File: src/rtl/axrm_pkg.sv
// Shared definitions for the AxRM approximate-multiplier characterisation blocks.
// Holds the operand and product widths, the exhaustive sweep length and the
// matching operand/product types used by the monitors and helper units.
package axrm_pkg;

    localparam int W           = 8;
    localparam int PROD_W      = 2 * W;
    localparam int TOTAL_SWEEP = 65536;   // every (a,b) pair of two W-bit operands

    typedef logic [W-1:0]      operand_t;
    typedef logic [PROD_W-1:0] prod_t;

endpackage

File: src/rtl/axrm_ed_unit.sv
// Error-distance unit: |x - y| as an unsigned magnitude plus a non-zero flag.
// Latency: combinational, no registers.
// Backpressure: none, pure function of its inputs.
// Ports: x, y (WIDTH) operands; ed (WIDTH) absolute difference; nz high when x != y.
module axrm_ed_unit
    import axrm_pkg::*;
#(
    parameter int WIDTH = PROD_W
) (
    input  logic [WIDTH-1:0] x,
    input  logic [WIDTH-1:0] y,
    output logic [WIDTH-1:0] ed,
    output logic             nz
);

    // Subtract the smaller from the larger so the result always fits in WIDTH
    // bits without needing a sign bit.
    always_comb begin
        ed = '0;
        nz = 1'b0;
        if (x >= y) begin
            ed = x - y;
        end else begin
            ed = y - x;
        end
        nz = (x != y);
    end

endmodule

File: src/rtl/axrm_error_monitor.sv
// Error-statistics monitor for approximate multipliers: exact product vs approx, ED count/sum/max.
// Latency: statistics reflect a sample 2 rising edges after acceptance; 1 sample/cycle throughput.
// Backpressure: in_ready is high until TOTAL samples are accepted, then low until rst/clear.
// Ports: clk, rst (sync, active-high), clear (sync restart); in_valid/in_ready handshake with
//        in_a, in_b (W) and in_approx (2W); outputs sample_cnt, err_cnt (CNT_W), sum_ed (SUM_W,
//        saturating), max_ed (2W), last_err and done.
module axrm_error_monitor #(
    parameter int W     = axrm_pkg::W,
    parameter int TOTAL = axrm_pkg::TOTAL_SWEEP,
    parameter int CNT_W = 17,
    parameter int SUM_W = 32
) (
    input  logic               clk,
    input  logic               rst,
    input  logic               clear,
    input  logic               in_valid,
    output logic               in_ready,
    input  logic [W-1:0]       in_a,
    input  logic [W-1:0]       in_b,
    input  logic [2*W-1:0]     in_approx,
    output logic [CNT_W-1:0]   sample_cnt,
    output logic [CNT_W-1:0]   err_cnt,
    output logic [SUM_W-1:0]   sum_ed,
    output logic [2*W-1:0]     max_ed,
    output logic               last_err,
    output logic               done
);

    localparam int PW = 2 * W;

    logic              restart;
    logic              accept;
    logic [CNT_W-1:0]  issue_cnt;

    // Stage 1 registers
    logic              v1;
    logic [PW-1:0]     exact_q;
    logic [PW-1:0]     approx_q;

    // Stage 2 combinational terms
    logic [PW-1:0]     ed;
    logic              ed_nz;
    logic [SUM_W:0]    sum_wide;

    assign restart  = rst | clear;
    // in_ready depends only on the issue count, never on in_valid.
    assign in_ready = (issue_cnt != CNT_W'(TOTAL));
    assign accept   = in_valid & in_ready;

    // Stage 1 control: a restart wins over a same-cycle acceptance and drops
    // whatever was in flight.
    always_ff @(posedge clk) begin
        if (restart) begin
            issue_cnt <= '0;
            v1        <= 1'b0;
        end else begin
            v1 <= accept;
            if (accept) begin
                issue_cnt <= issue_cnt + CNT_W'(1);
            end
        end
    end

    // Stage 1 datapath: exact product is a behavioural reference, not a
    // modelled multiplier. Data is only meaningful while v1 is set.
    always_ff @(posedge clk) begin
        if (accept) begin
            exact_q  <= PW'(in_a) * PW'(in_b);
            approx_q <= in_approx;
        end
    end

    axrm_ed_unit #(
        .WIDTH (PW)
    ) u_ed (
        .x  (exact_q),
        .y  (approx_q),
        .ed (ed),
        .nz (ed_nz)
    );

    // One spare bit catches the carry-out that signals saturation.
    assign sum_wide = {1'b0, sum_ed} + (SUM_W + 1)'(ed);

    // Stage 2: fold the retiring sample into the statistics.
    always_ff @(posedge clk) begin
        if (restart) begin
            sample_cnt <= '0;
            err_cnt    <= '0;
            sum_ed     <= '0;
            max_ed     <= '0;
            last_err   <= 1'b0;
            done       <= 1'b0;
        end else if (v1) begin
            sample_cnt <= sample_cnt + CNT_W'(1);
            if (ed_nz) begin
                err_cnt <= err_cnt + CNT_W'(1);
            end
            sum_ed   <= sum_wide[SUM_W] ? '1 : sum_wide[SUM_W-1:0];
            if (ed > max_ed) begin
                max_ed <= ed;
            end
            last_err <= ed_nz;
            // The TOTAL-th retirement is necessarily the last one in flight,
            // so the pipeline is empty on the same edge.
            if (sample_cnt == CNT_W'(TOTAL - 1)) begin
                done <= 1'b1;
            end
        end
    end

endmodule

File: config.mk
export PLATFORM = asap7
export DESIGN_NAME = axrm_error_monitor
export DESIGN_NICKNAME = d
export VERILOG_FILES = /design/src/rtl/axrm_pkg.sv /design/src/rtl/axrm_ed_unit.sv /design/src/rtl/axrm_error_monitor.sv
export SDC_FILE = /design/constraint.sdc
export NUM_CORES = 1
export LEC_CHECK = 0
export ABC_CLOCK_PERIOD_IN_PS = 450
export BUFFER_PORTS_ARGS = -buffer_cell BUFx2_ASAP7_75t_R
export CORE_ASPECT_RATIO = 1.1
export CORE_UTILIZATION = 55
export CORNER = BC
export DETAILED_ROUTE_END_ITERATION = 7
export GPL_TIMING_DRIVEN = 1
export PLACE_DENSITY = 0.88
export SYNTH_ARGS = -nofsm -noshare
export SYNTH_HDL_FRONTEND = slang
export SYNTH_SLANG_ARGS = --single-unit
File: constraint.sdc
# times in ps, capacitances in fF
create_clock -name clk -period 450 [get_ports clk]
set_clock_uncertainty 5 [all_clocks]
set_input_delay 0 -clock clk [delete_from_list [all_inputs] [get_ports clk]]
set_output_delay 0 -clock clk [all_outputs]
set_load 0.5 [all_outputs]
[Word-level counts from Yosys, hierarchy flattened]
Cells that the tools add are included.
Storage, ports and cells
  flip-flop bits (word level): 134
  word-level logic and storage cells: 29
  input port bits: 36
Cells by class
  add/subtract/negate cells: 6
  $mul: 1
  reductions and logical operators: 3
  bitwise gates (word level): 2
  multiplexer cells: 2
  eq/ne operators: 3
  magnitude comparators: 2
Operators with widths (number)
  adder 17 x 1 -> 17 bit (second input constant): 3
  adder 32 x 16 -> 33 bit: 1
  2-to-1 mux 32 bit: 1
  subtractor 16 bit: 2
  equality test 17 x 16 -> 1 bit (second input constant): 1
  != test 17 bit (second input constant): 1
  greater-or-equal comparator 16 bit: 1
  greater-than comparator 16 bit: 1
  multiplier 8 x 8 -> 16 bit: 1
  2-to-1 mux 16 bit: 1
  != test 16 bit: 1
  AND reduction 2 bit: 3
  AND 1 bit: 1
  OR 1 bit: 1

[Longest topological paths before layout]
Gate-level depths: netlist of run 1.
  depth after elaboration: 4
  gate-level depth with buffers: 22
  mapped depth without buffers: 21

[Cells and area by module]
Synthesis of run 1 repeated with hierarchy kept, for this count alone.
Unflattened totals
  cells, all modules: 1352
  area, all modules: 161.896 µm²
Modules (own cells, without submodules)
  axrm_error_monitor: cells each 1105, instances 1, area each 134.457 µm²
  axrm_ed_unit: cells each 247, instances 1, area each 27.440 µm²

[Worst setup path after synthesis of run 1]
OpenSTA, ideal clock, no wires.
  path type: register -> register
  start: register approx_q[1]
  end: register sum_ed[22]
  cell stages (with the launch flop): 19
  setup slack: -51.6 ps
  arrival: 486.5 ps
  clock period less this slack: 501.6 ps
  setup time: 10.1 ps
  buffers on the path: 2
  cell sequence: DFFHQNx1 > INVx1 > FAx1 > MAJx2 > OA211x2 > OAI21x1 > AND3x1 > OR2x2 > BUFx2 > FAx1 > OR5x1 > AO32x1 > AO21x1 > AO21x1 > AO21x1 > OA211x2 > BUFx3 > OR5x1 > OA211x2
Between the ends
  word-level cells in the longest chain between the ends: 4
  elaborated cells between the ends (all ways): 6
Ends and longest elaborated chain
  start, declared: line axrm_error_monitor.sv:38  | logic [PW-1:0] approx_q;
  start signal, assigned: line axrm_error_monitor.sv:69  | approx_q <= in_approx;
  subtractor 16 bit (tied with other cells): line axrm_ed_unit.sv:24  | ed = y - x;
  2-to-1 mux 16 bit (*): line axrm_ed_unit.sv:21  | if (x >= y) begin
  named net ed[1]: line axrm_error_monitor.sv:41  | logic [PW-1:0] ed;
  adder 32 x 16 -> 33 bit (*): line axrm_error_monitor.sv:83  | assign sum_wide = {1'b0, sum_ed} + (SUM_W + 1)'(ed);
  2-to-1 mux 32 bit (*): line axrm_error_monitor.sv:99  | sum_ed <= sum_wide[SUM_W] ? '1 : sum_wide[SUM_W-1:0];
  end signal, assigned: line axrm_error_monitor.sv:99
  end, declared: line axrm_error_monitor.sv:23  | output logic [SUM_W-1:0] sum_ed,
The timed path passes the listed nets; every way through them passes the cells marked *.
A chain may end at the register's enable or synchronous reset.

[Worst setup path in the final report of run 1]
  start: register approx_q[0]
  end: register max_ed[15]
Between the ends
  word-level cells in the longest chain between the ends: 4
  elaborated cells between the ends (all ways): 6
Ends and longest elaborated chain
  subtractor 16 bit (tied with other cells): line axrm_ed_unit.sv:24
  2-to-1 mux 16 bit (*): line axrm_ed_unit.sv:21
  greater-than comparator 16 bit: line axrm_error_monitor.sv:100  | if (ed > max_ed) begin
  AND reduction 2 bit (no line)
  end signal, assigned: line axrm_error_monitor.sv:91  | max_ed <= '0;
  end signal, assigned: line axrm_error_monitor.sv:101  | max_ed <= ed;
  end, declared: line axrm_error_monitor.sv:24  | output logic [2*W-1:0] max_ed,
Every way passes the cells marked *; elsewhere a longest branch is shown, timed or not.

==> results of run 1 <==
-- worst reg2reg max path, delay by kind of cell (launching register included) --
family | cells | stage delay (ps)
xor+xnor | 1 | 23
buf+inv | 4 | 73
compound gates | 5 | 117
flops | 1 | 41
simple gates | 6 | 130
fa+ha+maj | 2 | 49
-- cell type report --
| type | instances | area, sq um | area share [%] |
|---|---|---|---|
| repair buffers | 335 | 26.52 | 12.38 |
| inverters | 175 | 7.698 | 3.593 |
| clock buffers | 23 | 4.578 | 2.137 |
| multi-input cells | 1152 | 130.9 | 61.12 |
| clock inverters | 9 | 1.356 | 0.6329 |
| flip-flops and latches | 134 | 39.07 | 18.24 |
| well taps | 140 | 4.082 | 1.905 |
-- layout by cell type, fill, tap and decap left out, types with 60 or more instances in the layout --
master,n
BUFx2,222
AND3x1,101
INVx1,172
AO21x1,77
BUFx3,106
OR3x1,81
XNOR2x2,88
NAND2x1,109
OA21x2,60
AND2x2,131
DFFHQNx1,134
-- cells by family after synthesis --
group           count (synthesis)  share of synthesized area (%)
simple gates                  613                          30.93
compound gates                351                          23.61
buf+inv                       247                          7.275
flops                         134                          21.38
xor+xnor                      111                          9.756
fa+ha+maj                      77                          7.044
-- flip-flops by register name, indices dropped and copies added, names as in the netlist, 16 cells and up --
name / cells
max_ed: 16
exact_q: 16
sum_ed: 32
sample_cnt: 17
err_cnt: 17
issue_cnt: 17
approx_q: 16
-- through the flow --
| stage | instance area [sq um] | setup WS (ps) |
|---|---|---|
| global route | 214.3 | -5.974 |
| floorplan | 183.3 | -23.85 |
| global placement | 199.6 | -0.6805 |
| detailed placement | 199.6 | -8.365 |
| finish | 214.3 | 3.184 |
| CTS | 212.9 | 0.1807 |
-- layer usage --
| layer | vias up | track usage, % | wire [microns] |
|---|---|---|---|
| M5 | 0 | 2.610 | 100 |
| M7 | - | 0 | 0 |
| M2 | 8272 | 25.61 | 1405 |
| M1 | 5826 | - | - |
| M3 | 1048 | 27.47 | 2253 |
| M6 | 0 | 0 | 0 |
| M4 | 101 | 2.332 | 405 |
-- power breakdown --
group / internal [uW] / switching (uW) / total, uW
combinational: 1190 / 1150 / 2330
clock: 299 / 213 / 512
sequential: 503 / 37.9 / 541
total: 1990 / 1400 / 3390
-- final timing paths --
| path | cells past startpoint | slack, ps | from | end |
|---|---|---|---|---|
| setup / recovery | 18 | 3 | approx_q[0]$_DFFE_PP_ | max_ed[15]$_SDFFE_PP0P_ |
| setup reg to reg | 18 | 3 | approx_q[0]$_DFFE_PP_ | max_ed[15]$_SDFFE_PP0P_ |
| hold reg to reg | 1 | 39 | sum_ed[1]$_SDFFE_PP0P_ | sum_ed[1]$_SDFFE_PP0P_ |
| hold / removal | 4 | -0.2 | in_valid | v1$_SDFF_PP0_ |
-- what timing repair did --
action                                  CTS  global route
resized for setup                         0             6
hold buffers                            101             0
hold endpoints to repair                 34             0
setup buffers                             0            11
endpoints found under the setup margin    0            32
==> summary.md, run 1 <==
| Metric | Value |
|---|---|
| Mapped Nets | `1607` |
| Status | `finished with violations` |
| Detail Route Antenna Nets | `0` |
| DRT iter0 DRCs | `329` |
| H-tree depth | `4` |
| Num Clock Sinks | `134` |
| Die area | `409.3 sq um` |
| Vias in the first global route | `14030` |
| Worst-Margin Slew | `between 200 and 250 ps` |
| Remaining DRCs | `0` |
| Largest net degree at the start of global routing | `76` |
| Top cells by instance count after synthesis | `INVx1, AND2x2, DFFHQNx1, NAND2x1, AND3x1` |
| Primary flip-flop cell chosen by synthesis mapping | `DFFHQNx1` |
| RSZ-0062 raised after global routing | `yes` |
| Clk slew on worst S/H paths | `12 ps` |
| Hpwl dp | `between 3 and 4 mm` |
| Post-route clock period utilization | `99.29%` |
| Worst path top cell family by delay | `simple AND/OR/NAND/NOR gates` |
| Worst EP arrival | `495 ps` |
| Placed Instances | `1824` |
| Max-Cap Viols | `0` |
| Fin. Hold Viols | `1` |
| Initial core utilization | `55.79%` |
| Peak Freq | `2238 MHz` |
| Setup TNS | `0 ps` |
| Fraction of layout cells with a size suffix above 1 | `46.23%` |
| Final setup violation count | `0` |
| Final wirelength | `4.163 mm` |
| Post-Syn Instances | `1533` |
| Final slew viol count | `0` |
| Buffers added on ports | `120` |
| VDD IR-drop max | `5695 uV` |
| Final Util | `65.40%` |
| Routability cong. | `0.5898` |
| Die W | `19.38 microns` |
| Gr usage total | `12.09%` |
| Worst-path cell chain | `INVx2, AND2x4, FAx1, MAJx2, OA211x2, OAI21x1, BUFx3, AOI221x1, OR3x2, NAND2x2, XNOR2x2, AND5x1, AND3x1, AOI221x1, BUFx3, NOR2x1, BUFx6f, OA211x2` |
| Synth top area cells | `DFFHQNx1, XNOR2x2, AND2x2, NAND2x1, AND3x1` |
| Part of the Yosys area used for sequential elements | `21.38%` |
| Lkg Pwr | `0.1512 uW` |
| CP Max Fanout | `16` |
| Share of synthesized registers carrying an async set or reset | `0%` |
| Clock latency on the worst-skew pair | `64 ps` |
| # diodes | `0` |
| Mean Syn Cell Area | `0.1192 sq um` |
| Nets | `1889` |
| Power per cell area | `15810 nW/um^2` |
| Routed wire per std cell | `2.115 microns` |
| Die Y | `21.12 microns` |
| Share of the synthesized area in the top cell type | `21.38%` |
| Root buffer cell | `BUFx4` |
| Vias | `about 15000` |
| CP endpoint kind | `flop` |
| Row count | `70` |
| Synth area leader | `DFFHQNx1` |
| Core footprint | `327.6 sq um` |
| Crit path time final | `446.8 ps` |
| Startpoint Class | `flop` |
| Critical-path top delay cell | `DFFHQNx1` |
| Most frequent cell after synthesis | `INVx1` |
| CP Class | `flop to flop` |
| Post-Layout Cell Count | `1968` |
| Synth-to-Final Area Change | `17.22%` |
| Synth Cell Area | `182.8 sq um` |
| Pwr Total | `3387 uW` |
| First-pass GRT wire length | `6.642 mm` |
| Grt total ovfl | `0` |
| CTS tree | `done` |
| # fillers | `1503` |
| Slew margin rel. | `36.18%` |
| Syn. warnings | `1` |
| Num CTS Buffers | `17` |
| CP required | `499 ps` |
| CTS Buffer Depth | `2` |
| Failing checks | `hold timing` |
| Drt first pass iters | `4` |
| Class of the worst hold path | `primary input to flop` |
| Critical path buffer and inverter count | `4` |
| Register bit total from synthesis | `134` |
| Max stage delay on crit path | `about 41 ps` |
| Ports | `121` |
| Vias per cell | `7.747` |
| Hold slack | `-0.1706 ps` |
| Post-synth cell types | `46` |
Power figures use the tool's default switching activity.
==> run 2: changes to the inputs <==
==> constraint.sdc (replaced) <==
# times in ps, capacitances in fF
create_clock -name clk -period 450 [get_ports clk]
set_clock_uncertainty 5 [all_clocks]
set_input_delay 22.5 -clock clk [delete_from_list [all_inputs] [get_ports clk]]
set_output_delay 22.5 -clock clk [all_outputs]
set_load 0.5 [all_outputs]
==> run 2 against run 1 <==
Effect of this change:
- the run now ends clean
- first-iteration DRC count rose by 19%
- cell count rose by 0.25%
- register-to-register slack improved by 4 ps
- count of clock-buffer cells in the layout rose by 2
- sequential cell count did not move
- via count fell by 0.60%
- maximum frequency rose by 0.87%
- clock power rose by 8.4%
- core utilization rose by 0.60 points
- largest cell class unchanged
- highest routed layer unchanged
==> summary.md, run 2 (synthesis gave the netlist of run 1 again) <==
| Metric | Value |
|---|---|
| Status | `finished clean (was finished with violations)` |
| GRT Max-Usage Layer | `M3 (unchanged)` |
| DRT iter0 DRCs | `392 (was 329)` |
| Final wirelength | `4.149 mm (was 4.163 mm)` |
| Num CTS Buffers | `17 (unchanged)` |
| Initial core utilization | `55.79% (unchanged)` |
| M3 usage | `27.45% (was 27.47%)` |
| Area of the multi-input gates | `131.2 sq um (was 130.9 sq um)` |
| GR Layer Usage M4 | `1.928% (was 2.332%)` |
| Largest net degree at the start of global routing | `57 (was 76)` |
| Gr usage total | `11.99% (was 12.09%)` |
| Fin. Hold Viols | `0 (was 1)` |
| Detail Route Antenna Nets | `0 (unchanged)` |
| Die W | `19.38 microns (unchanged)` |
| CP endpoint kind | `flop (unchanged)` |
| Largest register by flop count | `sum_ed (unchanged)` |
| Worst-path cell chain | `INVx1, AND2x2, FAx1, MAJx2, OA211x2, OAI21x1, BUFx6f, AND2x4, BUFx3, OR2x2, AND3x2, OR3x1, AND5x1, AND3x2, AOI221x1, BUFx3, OR3x1, OA211x2 (was INVx2, AND2x4, FAx1, MAJx2, OA211x2, OAI21x1, BUFx3, AOI221x1, OR3x2, NAND2x2, XNOR2x2, AND5x1, AND3x1, AOI221x1, BUFx3, NOR2x1, BUFx6f, OA211x2)` |
| H-tree depth | `4 (unchanged)` |
| Fraction of layout cells with a size suffix above 1 | `46.70% (was 46.23%)` |
| Row count | `70 (unchanged)` |
| Critical path buffer and inverter count | `4 (unchanged)` |
| CTS Buffer Depth | `2 (unchanged)` |
| Synth-to-Final Area Change | `18.29% (was 17.22%)` |
| Crit path from | `approx_q[0]$_DFFE_PP_ (unchanged)` |
| Class of the worst hold path | `primary input to flop (unchanged)` |
| R2R Setup Slk | `7 ps (was 3 ps)` |
| Worst-Margin Slew | `111.0 ps (was 204.2 ps)` |
| Buffers added on ports | `120 (unchanged)` |
| Clock latency on the worst-skew pair | `64 ps (about the same)` |
| Routability cong. | `0.5880 (was 0.5898)` |
| Die Y | `21.12 microns (unchanged)` |
| Lkg Pwr | `0.1545 uW (was 0.1512 uW)` |
| M2 usage | `25.50% (was 25.61%)` |
| Final setup violation count | `0 (unchanged)` |
| Peak Freq | `2257 MHz (was 2238 MHz)` |
| Slew margin rel. | `65.31% (was 36.18%)` |
| VDD IR-drop max | `5514 uV (was 5695 uV)` |
| Nets | `1894 (was 1889)` |
| Max-Cap Viols | `0 (unchanged)` |
| Number of flip-flops in the largest register | `32 (unchanged)` |
| CP Class | `flop to flop (unchanged)` |
| Worst r2r src | `approx_q[0]$_DFFE_PP_ (unchanged)` |
| Worst path top cell family by delay | `simple AND/OR/NAND/NOR gates (unchanged)` |
| CP Max Fanout | `9 (was 16)` |
| WP depth | `18 (unchanged)` |
| Setup TNS | `0 ps (unchanged)` |
| Power per cell area | `16230 nW/um^2 (was 15810 nW/um^2)` |
| Critical-path top delay cell | `DFFHQNx1 (unchanged)` |
| Reg2reg path depth | `18 (unchanged)` |
| Root buffer cell | `BUFx4 (unchanged)` |
| CP required | `505 ps (was 499 ps)` |
| Vias | `15160 (was 15250)` |
| Die area | `409.3 sq um (unchanged)` |
| First-pass GRT wire length | `6.623 mm (was 6.642 mm)` |
| Ports | `121 (unchanged)` |
| Core footprint | `327.6 sq um (unchanged)` |
| Num Clock Sinks | `134 (unchanged)` |
| Routed wire per std cell | `2.103 microns (was 2.115 microns)` |
| Vias per cell | `7.682 (was 7.747)` |
| Max stage delay on crit path | `38 ps (was 41 ps)` |
| Clk slew on worst S/H paths | `13 ps (was 12 ps)` |
| Remaining DRCs | `0 (unchanged)` |
| Grt total ovfl | `0 (unchanged)` |
| # diodes | `0 (unchanged)` |
| CTS tree | `done (unchanged)` |
| Drt first pass iters | `4 (unchanged)` |
| Post-route clock period utilization | `98.44% (was 99.29%)` |
| Final slew viol count | `0 (unchanged)` |
| Final Util | `65.99% (was 65.40%)` |
| RR Endpoint | `max_ed[12]$_SDFFE_PP0P_ (was max_ed[15]$_SDFFE_PP0P_)` |
| Startpoint Class | `flop (unchanged)` |
| Reg area | `39.09 sq um (was 39.07 sq um)` |
| Worst EP arrival | `498 ps (was 495 ps)` |
| Crit path time final | `443.0 ps (was 446.8 ps)` |
| Commonest cells after routing, fill and taps aside | `BUFx2, INVx1, BUFx3 (was BUFx2, INVx1, DFFHQNx1)` |
| Most common cell after layout, fill and taps aside | `BUFx2 (unchanged)` |
| Vias in the first global route | `14030 (about the same)` |
| # fillers | `1513 (was 1503)` |
| Hpwl dp | `3.213 mm (was 3.259 mm)` |
| End of the critical path | `max_ed[12]$_SDFFE_PP0P_ (was max_ed[15]$_SDFFE_PP0P_)` |
==> run 2: timing repair <==
| action | 4_1_cts | 5_1_grt |
|---|---|---|
| pin swaps | 5 | 15 |
| resized for setup | 0 | 10 |
| hold buffers | 56 | 0 |
| gates cloned | 1 | 2 |
| setup buffers | 7 | 16 |
| endpoints found under the hold margin | 25 | 0 |
| setup endpoints to repair | 19 | 43 |
==> run 2: routing by layer <==
metal  vias to the layer above  wire (microns)
M5                           0              93
M7                           -               0
M4                         100             381
M2                        8201            1415
M6                           0               0
M3                        1017            2258
M1                        5838               -
==> run 2: stage by stage <==
step / hold WS, ps / cells / total power (uW) / area (sq um) / setup WS [ps]
after floorplan: 29.36 / 1533 / 2493 / 183.8 / -23.85
after global placement: 33.48 / 1860 / 2818 / 203.0 / -17.93
after detailed placement: 33.89 / 1860 / 2853 / 203.0 / -27.11
after CTS: 0.2887 / 1956 / 3420 / 214.4 / -2.096
after global routing: 0.9578 / 1973 / 3594 / 216.2 / -1.105
final: 3.274 / 1973 / 3508 / 216.2 / 7.030
==> run 2: layout make-up <==
class	instances	share of cell area [%]
multi-input combinational	1153	60.68
clock inverter	7	0.5597
inverter	175	3.561
timing repair buffer	339	12.79
tap	140	1.888
sequential	134	18.08
clock buffer	25	2.448
==> run 2: power by group <==
| part | switching [uW] | internal (uW) | leakage [uW] |
|---|---|---|---|
| clock | 212 | 343 | 0.00572 |
| combinational | 1170 | 1240 | 0.127 |
| sequential | 36.1 | 503 | 0.0217 |
==> run 2: worst min-delay path: stages <==
cell,delay [ps]
BUFx2,11
BUFx2,13
BUFx2,13
AND3x1,11
AO21x1,13
==> run 2: worst min-delay path by stage <==
stage | startpoint | to | slack, ps | cells past startpoint
floorplan | in_approx[0] | approx_q[0]$_DFFE_PP_ | 29 | 2
global placement | sum_ed[31]$_SDFFE_PP0P_ | sum_ed[31]$_SDFFE_PP0P_ | 33 | 1
detailed placement | sum_ed[31]$_SDFFE_PP0P_ | sum_ed[31]$_SDFFE_PP0P_ | 34 | 1
CTS | in_approx[11] | approx_q[11]$_DFFE_PP_ | 0.3 | 5
global route | in_approx[11] | approx_q[11]$_DFFE_PP_ | 1 | 5
finish | in_approx[11] | approx_q[11]$_DFFE_PP_ | 3 | 5
==> run 3: changes to the inputs <==
ABC_AREA = 1   (was default)
==> run 3 against run 2 <==
Effect of this change:
- count of clock-buffer cells in the layout decreased by 8
- hold slack better by 5.2 ps
- clock power shrank 8.5%
- worst setup slack gained 3.6 ps
- area after synthesis rose by 5.1%
- combinational power increased by 7%
- routed wire length shrank 6.6%
- sequential power grew 3%
- cell count rose by 3.5%
- sequential share of layout area barely moved
- critical path depth grew 1
- critical path type unchanged
==> summary.md, run 3 <==
| Metric | Value |
|---|---|
| Hold endpoint | `exact_q[2]$_DFFE_PP_ (was approx_q[11]$_DFFE_PP_)` |
| # diodes | `0 (unchanged)` |
| Remaining DRCs | `0 (unchanged)` |
| CP required | `494 ps (was 505 ps)` |
| Synth top area cells | `DFFHQNx1, AOI21x1, NOR2x1, OAI21x1, NAND2x1 (was DFFHQNx1, XNOR2x2, AND2x2, NAND2x1, AND3x1)` |
| Vias in the first global route | `13850 (was 14030)` |
| Final setup violation count | `0 (unchanged)` |
| Die area | `428.1 sq um (was 409.3 sq um)` |
| Status | `finished clean (unchanged)` |
| RR Endpoint | `sum_ed[22]$_SDFFE_PP0P_ (was max_ed[12]$_SDFFE_PP0P_)` |
| Worst r2r src | `approx_q[9]$_DFFE_PP_ (was approx_q[0]$_DFFE_PP_)` |
| Largest net degree at the start of global routing | `50 (was 57)` |
| Synth area leader | `DFFHQNx1 (unchanged)` |
| Root buffer cell | `BUFx4 (unchanged)` |
| Part of the Yosys area used for sequential elements | `20.34% (was 21.38%)` |
| Worst-path cell chain | `XOR2x2, NOR2x2, AND2x4, NAND2x2, INVx2, AOI21x1, BUFx8, NAND2x1, AOI21x1, OAI21x1, NAND2x1, NOR2x1, NAND2x1, NOR3x1, OAI21x1, NAND2x1, AOI21x1, NOR2x1, AOI21x1 (was INVx1, AND2x2, FAx1, MAJx2, OA211x2, OAI21x1, BUFx6f, AND2x4, BUFx3, OR2x2, AND3x2, OR3x1, AND5x1, AND3x2, AOI221x1, BUFx3, OR3x1, OA211x2)` |
| CTS tree | `done (unchanged)` |
| Hpwl dp | `3.116 mm (was 3.213 mm)` |
| Hold slack | `8.505 ps (was 3.274 ps)` |
| Die Y | `21.60 microns (was 21.12 microns)` |
| Reg2reg path depth | `19 (was 18)` |
| CP Max Fanout | `27 (was 9)` |
| Syn. warnings | `1 (unchanged)` |
| Fraction of layout cells with a size suffix above 1 | `29.02% (was 46.70%)` |
| R2R Setup Slk | `11 ps (was 7 ps)` |
| Reg area | `39.10 sq um (was 39.09 sq um)` |
| Final slew viol count | `0 (unchanged)` |
| CP endpoint kind | `flop (unchanged)` |
| Final setup margin | `10.64 ps (was 7.030 ps)` |
| Hold wc startpoint | `in_b[1] (was in_approx[11])` |
| Most common cell after layout, fill and taps aside | `INVx1 (was BUFx2)` |
| Grt total ovfl | `0 (unchanged)` |
| Post-synthesis xor/xnor area fraction | `9.183% (was 9.756%)` |
| Hold Path Depth | `6 (was 5)` |
| Crit path time final | `439.4 ps (was 443.0 ps)` |
| Nets | `1960 (was 1894)` |
| Simple-gate share of the synthesized area | `31.31% (was 30.93%)` |
| Share of synthesized registers carrying an async set or reset | `0% (unchanged)` |
| Final wirelength | `3.875 mm (was 4.149 mm)` |
| Primary flip-flop cell chosen by synthesis mapping | `DFFHQNx1 (unchanged)` |
| First-pass GRT wire length | `6.373 mm (was 6.623 mm)` |
| Largest family of logic cells by synthesized area | `simple AND/OR/NAND/NOR gates (unchanged)` |
| Post-synth cell types | `40 (was 46)` |
| Initial core utilization | `55.62% (was 55.79%)` |
| Max stage delay on crit path | `54 ps (was 38 ps)` |
| Most frequent cell after synthesis | `INVx1 (unchanged)` |
| Area of the multi-input gates | `135.4 sq um (was 131.2 sq um)` |
| Mean Syn Cell Area | `0.1135 sq um (was 0.1192 sq um)` |
| Max-Cap Viols | `0 (unchanged)` |
| CTS Buffer Depth | `2 (unchanged)` |
| Synth-to-Final Area Change | `12.57% (was 18.29%)` |
| Ports | `121 (unchanged)` |
| Peak Freq | `2276 MHz (was 2257 MHz)` |
| Commonest cells after routing, fill and taps aside | `INVx1, NOR2x1, BUFx2 (was BUFx2, INVx1, BUFx3)` |
| Drt first pass iters | `4 (unchanged)` |
| Compound-cell area share of the yosys netlist | `25.22% (was 23.61%)` |
| Clock latency on the worst-skew pair | `64 ps (about the same)` |
| Worst EP arrival | `484 ps (was 498 ps)` |
| Vias | `14220 (was 15160)` |
| Critical-path top delay cell | `DFFHQNx1 (unchanged)` |
| Register bit total from synthesis | `134 (unchanged)` |
| Synth Cell Area | `192.1 sq um (was 182.8 sq um)` |
| Worst path top cell family by delay | `simple AND/OR/NAND/NOR gates (unchanged)` |
| Final Util | `62.61% (was 65.99%)` |
| Clk slew on worst S/H paths | `15 ps (was 13 ps)` |
| Die W | `19.82 microns (was 19.38 microns)` |
| Startpoint Class | `flop (unchanged)` |
| Lkg Pwr | `0.1414 uW (was 0.1545 uW)` |
| Largest register by flop count | `sum_ed (unchanged)` |
| # fillers | `1667 (was 1513)` |
| Core footprint | `345.4 sq um (was 327.6 sq um)` |
| DRT iter0 DRCs | `256 (was 392)` |
| Post-Syn Instances | `1692 (was 1533)` |
| Class of the worst hold path | `primary input to flop (unchanged)` |
| Vias per cell | `6.962 (was 7.682)` |
| Routability cong. | `0.5809 (was 0.5880)` |
| H-tree depth | `4 (unchanged)` |
| Top cells by instance count after synthesis | `INVx1, NOR2x1, AOI21x1, NAND2x1, DFFHQNx1 (was INVx1, AND2x2, DFFHQNx1, NAND2x1, AND3x1)` |
| Num Clock Sinks | `134 (unchanged)` |
| Number of flip-flops in the largest register | `32 (unchanged)` |
| Worst-Margin Slew | `198.2 ps (was 111.0 ps)` |
| Num CTS Buffers | `17 (unchanged)` |
| Detail Route Antenna Nets | `0 (unchanged)` |
| Place WS | `-10.78 ps (was -27.11 ps)` |
| Row count | `72 (was 70)` |
| Power per cell area | `16850 nW/um^2 (was 16230 nW/um^2)` |
| Post-route clock period utilization | `97.64% (was 98.44%)` |
| Critical path buffer and inverter count | `2 (was 4)` |
| Mapped Nets | `1766 (was 1607)` |
| Gr usage total | `11.21% (was 11.99%)` |
| Adder and majority gate portion of the synthesized area | `4.652% (was 7.044%)` |
| VDD IR-drop max | `7315 uV (was 5514 uV)` |
| Routed wire per std cell | `1.897 microns (was 2.103 microns)` |
| CP Class | `flop to flop (unchanged)` |
| Share of the synthesized area in the top cell type | `20.34% (was 21.38%)` |
| Fin. Hold Viols | `0 (unchanged)` |
| Buffers added on ports | `120 (unchanged)` |
| Slew margin rel. | `38.05% (was 65.31%)` |
[run 3: changes by cell type after synthesis, moves of 40 or more]
cell,delta
INVx1,+105
XOR2x2,+65
OA211x2,-48
AOI21x1,+149
XNOR2x2,-64
NOR2x1,+141
NAND2x1,+54
OAI21x1,+91
NAND3x1,+40
OR3x1,-82
[run 3: stage by stage]
stage | cell area, sq um | TNS (ps) | instances | power [uW]
global route | 216.3 | -2.226 | 2043 | 3764
floorplan | 192.1 | 0 | 1692 | 2830
global placement | 203.3 | 0 | 1938 | 3022
CTS | 214.9 | 0 | 2031 | 3607
detailed placement | 203.3 | -19.96 | 1938 | 3057
finish | 216.3 | 0 | 2043 | 3644
[run 3: report_power, final]
group	total, uW	switching (uW)	internal (uW)
Sequential	557	52.5	504
Clock	508	259	248
Combinational	2580	1570	1010
[run 3: cells by family after synthesis]
family,count (synthesis)
AND/OR/NAND/NOR,623
AO/OA/AOI/OAI,438
buffers and inverters,340
flip-flops,134
XOR/XNOR,110
adder cells (fa/ha/maj),47
[run 3: repair_timing]
action | CTS | global route
endpoints found under the hold margin | 22 | 0
hold buffers | 58 | 0
gates resized for setup | 0 | 8
setup buffers | 3 | 8
pin swaps | 1 | 10
endpoints found under the setup margin | 4 | 47
cloned | 0 | 4
[run 3: per-layer routing]
metal / global-route usage, % / vias to the layer above / wire, microns
M1: - / 5731 / -
M2: 23.67 / 7709 / 1336
M3: 25.77 / 679 / 2153
M4: 2.146 / 105 / 287
M5: 2.164 / 0 / 98
M6: 0 / 0 / 0
M7: 0 / - / 0
[run 3: tightest hold or removal path: stages]
cell	delay, ps
BUFx2	16
NAND2x1	12
NOR2x1	10
NOR2x1	8
OAI21x1	7
OA21x2	12
[run 3: cell type report]
cell class                      count  share of cell area, %
Tap cell                          144                  1.942
Timing Repair Buffer              229                  8.300
Inverter                          284                  5.812
Clock buffer                       17                  1.557
Timing Repair inverter              1                0.02697
Multi-Input combinational cell   1219                  62.63
Clock inverter                     15                  1.652
Sequential cell                   134                  18.08
[run 3: worst max path at each step]
| stage | slack [ps] | startpoint | end | cells after the start |
|---|---|---|---|---|
| 2_1_floorplan | 5 | in_a[1] | exact_q[14]$_DFFE_PP_ | 23 |
| 3_3_place_gp | 1 | in_a[1] | exact_q[13]$_DFFE_PP_ | 22 |
| 3_5_place_dp | -11 | in_a[1] | exact_q[13]$_DFFE_PP_ | 22 |
| 4_1_cts | 0.2 | approx_q[0]$_DFFE_PP_ | sum_ed[26]$_SDFFE_PP0P_ | 22 |
| 5_1_grt | -2 | approx_q[9]$_DFFE_PP_ | sum_ed[23]$_SDFFE_PP0P_ | 21 |
| 6_report | 11 | approx_q[9]$_DFFE_PP_ | sum_ed[22]$_SDFFE_PP0P_ | 19 |
